### src/rtl/regfile_np.sv
// regfile_np -- parametrised multi-read-port register file.
//
// It has one write port with byte enables and N_RD independent read ports.
// Each read port returns its data one cycle after the address is presented.
// A hardware sweep zeroes the whole array after reset and after each
// clear_req. The storage array itself has no reset.
//
// Ports:
//   clk        rising-edge clock
//   rst_n      asynchronous active-low reset
//   rd_en      [N_RD]          per-port read enable
//   rd_addr    [N_RD*ADDR_W]   packed read addresses, port i at [i*ADDR_W +: ADDR_W]
//   rd_data    [N_RD*DATA_W]   packed registered read data, port i at [i*DATA_W +: DATA_W]
//   we         write enable
//   wr_addr    [ADDR_W]        write address
//   wr_data    [DATA_W]        write data
//   wr_be      [DATA_W/8]      byte enables, bit k enables byte k
//   clear_req  one-cycle pulse that requests a full clear sweep
//   ready      high when the array is valid and accepting writes
module regfile_np #(
  parameter int DATA_W   = 32,
  parameter int ADDR_W   = 5,
  parameter int N_RD     = 2,
  parameter int ZERO_REG = 1,
  parameter int BYPASS   = 1
) (
  input  logic                     clk,
  input  logic                     rst_n,
  input  logic [N_RD-1:0]          rd_en,
  input  logic [N_RD*ADDR_W-1:0]   rd_addr,
  output logic [N_RD*DATA_W-1:0]   rd_data,
  input  logic                     we,
  input  logic [ADDR_W-1:0]        wr_addr,
  input  logic [DATA_W-1:0]        wr_data,
  input  logic [DATA_W/8-1:0]      wr_be,
  input  logic                     clear_req,
  output logic                     ready
);

  localparam int DEPTH = 2 ** ADDR_W;
  localparam int NB    = DATA_W / 8;

  typedef enum logic {CLEAR, RUN} state_t;

  state_t                   state_q, state_d;
  logic [ADDR_W-1:0]        clr_ptr_q, clr_ptr_d;
  logic [N_RD*DATA_W-1:0]   rd_data_q, rd_data_d;

  logic [DATA_W-1:0]        mem [DEPTH];

  logic                     wr_fire;
  logic [DATA_W-1:0]        wr_old;
  logic [DATA_W-1:0]        wr_merged;
  logic [ADDR_W-1:0]        ra;
  logic [DATA_W-1:0]        rv;

  assign ready   = (state_q == RUN);
  assign rd_data = rd_data_q;

  // A write commits only in RUN. It is dropped when clear_req is high in the
  // same cycle, and a write to entry 0 is dropped when ZERO_REG is set.
  assign wr_fire = (state_q == RUN) && we && !clear_req &&
                   !((ZERO_REG != 0) && (wr_addr == '0));

  // This is the post-write word. The array stores it, and a bypassed read
  // returns the same word.
  always_comb begin
    wr_old    = mem[wr_addr];
    wr_merged = wr_old;
    for (int unsigned k = 0; k < NB; k++) begin
      if (wr_be[k]) wr_merged[k*8 +: 8] = wr_data[k*8 +: 8];
    end
  end

  // State machine and clear pointer.
  always_comb begin
    state_d   = state_q;
    clr_ptr_d = clr_ptr_q;
    case (state_q)
      CLEAR: begin
        // The pointer wraps to 0 on the last entry, so the next sweep
        // starts at entry 0.
        clr_ptr_d = clr_ptr_q + 1'b1;
        if (clr_ptr_q == ADDR_W'(DEPTH - 1)) state_d = RUN;
      end
      RUN: begin
        if (clear_req) begin
          state_d   = CLEAR;
          clr_ptr_d = '0;
        end
      end
      default: begin
        state_d   = CLEAR;
        clr_ptr_d = '0;
      end
    endcase
  end

  // Read ports. Zero-register masking is applied after bypass, so entry 0
  // still reads 0 even if a write to it is in flight.
  always_comb begin
    rd_data_d = rd_data_q;
    ra        = '0;
    rv        = '0;
    if (state_q == CLEAR) begin
      rd_data_d = '0;
    end else begin
      for (int unsigned i = 0; i < N_RD; i++) begin
        if (rd_en[i]) begin
          ra = rd_addr[i*ADDR_W +: ADDR_W];
          rv = mem[ra];
          if ((BYPASS != 0) && wr_fire && (wr_addr == ra)) rv = wr_merged;
          if ((ZERO_REG != 0) && (ra == '0)) rv = '0;
          rd_data_d[i*DATA_W +: DATA_W] = rv;
        end
      end
    end
  end

  always_ff @(posedge clk or negedge rst_n) begin
    if (!rst_n) begin
      state_q   <= CLEAR;
      clr_ptr_q <= '0;
      rd_data_q <= '0;
    end else begin
      state_q   <= state_d;
      clr_ptr_q <= clr_ptr_d;
      rd_data_q <= rd_data_d;
    end
  end

  // The storage array has no reset. The clear sweep initialises it.
  always_ff @(posedge clk) begin
    if (state_q == CLEAR) begin
      mem[clr_ptr_q] <= '0;
    end else if (wr_fire) begin
      mem[wr_addr] <= wr_merged;
    end
  end

endmodule

### config.mk
export PLATFORM = ihp-sg13g2
export DESIGN_NAME = regfile_np
export DESIGN_NICKNAME = d
export VERILOG_FILES = /design/src/rtl/regfile_np.sv
export SDC_FILE = /design/constraint.sdc
export NUM_CORES = 2
export LEC_CHECK = 0
export ABC_AREA = 1
export BUFFER_PORTS_ARGS = -buffer_cell sg13g2_buf_2
export CAP_MARGIN = 5
export CORE_ASPECT_RATIO = 1.75
export CORE_MARGIN = 24
export CORE_UTILIZATION = 64
export DETAILED_ROUTE_END_ITERATION = 8
export PLACE_DENSITY = 0.83
export SYNTH_ARGS = -nofsm -noshare
export SYNTH_HDL_FRONTEND = slang
export SYNTH_SLANG_ARGS = --single-unit
### constraint.sdc
create_clock -name clk -period 2.2 [get_ports clk]
set_input_delay 0.44 -clock clk [delete_from_list [all_inputs] [get_ports clk]]
set_output_delay 0.44 -clock clk [all_outputs]
set_load 0.02 [all_outputs]
# Yosys cells after proc, flatten, opt, wreduce, memory -nomap -nowiden
# Memory sizes are Yosys's and may differ from the RTL's.
# Cells that the tools add are included.
# word_totals
ff_bits,70
latch_bits,0
ram_bits,1024
mem_bits_ro,0
input_bits,57
output_inout_bits,65
mem_count,1
# op_classes
add_sub_neg,1
mul,0
div,0
n_lt_le_gt_ge,0
eq_ne,6
shifts,0
n_mux,23
bitwise,1
n_reduce_logical,11
# mem_list
memory,depth,word_bits,rd,rd_ports_with_merged_regs,wr,line,rtl
mem,32,32,3,0,1,49,logic [DATA_W-1:0] mem [DEPTH];
# op_table
cell,count
two-way mux 32 bit,7
two-way mux 64 bit,1
two-way mux 8 bit,4
OR reduction 32 bit,1
zero test 5 bit,3
== test 5 bit,2
two-way mux 5 bit,2
one-hot mux 5 bit (2 select lines),1
two-way mux 1 bit,7
!= test 2 bit (second input constant),3
adder 5 x 1 -> 5 bit (second input constant),1
== test 5 bit (second input constant),1
logical AND 1 bit,5
zero test 1 bit,2
one-hot mux 1 bit (2 select lines),1
inverter 1 bit,1

# Depth between registers and ports, before layout
# depth
depth_word,8
depth_mapped,18
mapped_depth_nobuf,14

# Least setup slack after synthesis
# Ideal clock, no wire load.
# synth_path
path_kind,in2reg
startpoint,input port wr_addr[2]
endpoint,memory mem[10][31]
setup_ns,0.119
arrival_ns,1.610
required_time_ns,2.081
path_slack_ns,0.471
cell_stages,17
path_cell_list,buf_8 -> buf_16 -> inv_2 -> buf_8 -> buf_16 -> buf_8 -> buf_8 -> nor2_1 -> o21ai_1 -> nand3_1 -> nand2_1 -> nand2_1 -> nand3_1 -> buf_4 -> buf_8 -> nand4_1 -> nand2_1
# synth_between
elab_chain_len,8
elab_cells_between_ends,12
classes_between,mux (7); reduce/logical (4); memory (1)
# synth_rtl
element,line,rtl
from (decl),33,"input logic [ADDR_W-1:0] wr_addr,"
zero test 5 bit,63,!((ZERO_REG != 0) && (wr_addr == '0));
zero test 1 bit,63,
logical AND 1 bit,62,assign wr_fire = (state_q == RUN) && we && !clear_req &&
two-way mux 1 bit,136,end else if (wr_fire) begin
two-way mux 1 bit,134,if (state_q == CLEAR) begin
two-way mux 1 bit (not written as such),137,mem[wr_addr] <= wr_merged;
OR reduction 32 bit (no source line),-,
two-way mux 32 bit (no source line) (tied with other cells),-,
to (decl),49,
# Parallel ways exist; a longest one is shown, timed or not.

# Final worst setup path
# layout_path
startpoint,input port wr_addr[2]
endpoint,memory mem[20][27]
# The elaborated chain is that of the path after synthesis.

==> out/metrics.yaml <==
reg2reg_to: "mem[22][15]"
drt-vias-per-instance: 7.18
dr.pass1.iters: 8
yosysTopAreaCellShare: 0.365
nets: 13813
placementRows: 167
setup-tns-final_ns: -0.0696
cp_data_required_time_ns: 2.48
routed_wl_um: 534000
synth_cell_types: 33
antenna_found_initial: 1
setup_viol: 1
dp.cells: 13554
endpoint_kind: "flop"
dr_total_vias: 98828
synth_largest_area_cell: "dfrbpq_1"
grt_max_degree: 17
synth_comb_area_leader: "simple AND/OR/NAND/NOR gates"
fanout_violations: 1
grt_pass1_vias: 86104
drc_errors: 0
r2r_start: "ready"
muxShareOfSynthArea: 0.000370
path_clk_slew_ns: 0.02
pre_cts_slack_ns: -0.497
drt_iter0_drc: 13361
synth_area_leaders: "dfrbpq_1 (36%), nand2_1 (16%), a21oi_1 (9.7%), o21ai_1 (7.8%), nand3_1 (7.6%)"
yosysMostFrequentCell: "nand2_1"
cts_tree: "built"
maxCapViolCount: 0
synthFlopType: "dfrbpq_1"
ff2ff_path_depth: 16
cts.sinks: 1094
min_to: "clr_ptr_q[4]"
root_buffer: "buf_16"
initial_core_util: 0.643
power_density_nw_per_um2: 418
gp_congestion: 0.681
core_area_um2: 228000
ios: 122
wire_per_inst_um: 38.8
synth_area_um2: 147000
r2r_slack_ns: 0.07
hold_path.class: "in2reg"
ys_top_cells_by_count: "nand2_1 (3283), a21oi_1 (1566), o21ai_1 (1258)"
ys_warn_count: 1
die_area_um2: 280000
hold_start: "clear_req"
overflow: 0
p_leak_uw: 4.77
yosysSeqAreaShare: 0.365
syn_avg_cell_area_um2: 12.4
timing_worst_slew_pin_value_ns: 0.749
numCtsBuffers: 186
fp.dieH_um: 682
cts.htree.levels: 5
violations: "fanout limit, setup timing"
power.total_uw: 73100
fin_ws_ns: -0.0696
path_class: "in2reg"
grt_use_total: 0.240
nWellTaps: 0
period_share: 1.03
max_freq_mhz: 441
synth_compound_area_frac: 0.178
area_growth_pct: 18.9
clock_path_buffers: 4
hold_path_depth: 4
grt_pass1_wl_um: 742000
synth-simple-area-share: 0.296
synth_xor_area_frac: 0.000988
fin_hold_ws_ns: 0.251
die_w_um: 410
cp.arrival_ns: 2.55
cp_max_fo: 8
syn_inst: 11857
rsz0062_at_grt: "yes"
ant_nets: 0
relSlewSlack: 0.701
ys_ff_latch: 1094
stdcell_count: 13765
drv_slew: 0
drive_gt1_frac: 0.116
place_hpwl_um: 417000
outcome: "complete, but fails checks"
port-buffer-count: 121
min_period_ns: 2.27
clkLatencyLatePin_ns: 0.45
fin_worst_skew_ns: 0.0333
cp-start-kind: "primary input"
peakVddDrop_mv: 15.9
hold_violations: 0
## state kept, by name, summed over array words and instances, names as in the netlist
register   cells
rd_data       64
ready          1
clr_ptr_q      5
mem         1024
## critical path: stages
cell	delay, ns
buf_2	0.10
buf_16	0.10
inv_2	0.09
buf_16	0.12
buf_2	0.10
buf_8	0.09
buf_1	0.11
nand2_1	0.07
nand3_1	0.05
nand3_1	0.17
nand3_1	0.15
nand3_1	0.12
nand3_1	0.12
buf_2	0.14
buf_8	0.10
nand4_1	0.38
nand2_1	0.10
## power by group
part	internal (uW)	total (uW)	switching, uW
logic	6670	17800	11100
clock network	12900	19800	6870
registers	32800	35500	2730
total	52400	73100	20700
## placed cells by master, fill, tap and decap left out
master,netlist,layout
nor3_1,31,31
xor2_1,3,3
xnor2_1,7,7
buf_4,190,279
antennanp,0,1
tiehi,1,1024
o21ai_1,1258,1258
a221oi_1,16,16
buf_2,376,475
inv_4,23,24
mux2_1,3,3
a21oi_2,3,3
nand2b_1,116,116
buf_1,777,1035
and2_1,4,4
nand3b_1,8,8
dfrbpq_1,1094,1093
a22oi_1,16,16
a21oi_1,1566,1566
nor2_2,39,39
inv_2,18,18
nor2b_1,36,36
nand2_1,3283,3283
inv_1,680,680
buf_8,300,465
and3_1,14,14
buf_16,11,283
nand3_1,1232,1232
nor2b_2,1,1
dfrbpq_2,0,1
a21o_1,6,6
nand2_2,14,14
or2_1,1,1
nor2_1,544,544
nand4_1,186,186
## layer usage
layer / up-vias / routed length (um) / global-route usage
Metal5: - / 8640 / 0.00229
Metal4: 1092 / 130000 / 0.126
Metal3: 12315 / 202000 / 0.334
Metal2: 43393 / 193000 / 0.526
Metal1: 42028 / - / -
## cell families (layout without fill, tap and decap cells)
family,count (synthesis),after routing
xor gates and xnor gates,10,10
other,1,1025
buffers and inverters,2375,3259
AOI/OAI and AO/OA,2865,2865
muxes,3,3
and+or+nand+nor,5509,5509
DFF,1094,1094
## per-stage QoR
step | cell area [um^2] | utilization
after floorplan | 154000 | -
after global placement | 166000 | 0.725
after detailed placement | 166000 | 0.725
after CTS | 175000 | 0.764
after global routing | 175000 | 0.765
final | 175000 | 0.765
## worst max-delay path by stage
stage,start,endpoint,cells after the start
2_1_floorplan,wr_addr[2],mem[10][31],17
3_3_place_gp,wr_addr[2],mem[1][22],18
3_5_place_dp,clear_req,mem[12][16],15
4_1_cts,ready,mem[12][16],13
5_1_grt,ready,mem[22][15],16
6_report,wr_addr[2],mem[20][27],17
## layout make-up
cell class | count | area [um^2]
fill | 9705 | 53800
tie | 1024 | 7430
clock buffer | 195 | 8850
sequential | 1094 | 53600
antenna | 1 | 5.44
inverter | 721 | 4090
clock inverter | 1 | 7.26
timing repair buffer | 2342 | 30800
multi-input combinational | 8387 | 69900
## timing repair
action,4_1_cts,5_1_grt
hold buffers,0,0
pin swaps,4,8
setup buffers,1,15
gates resized for setup,3,8
endpoints found under the setup margin,162,161
Note: power is estimated with default switching activity, not from simulation.
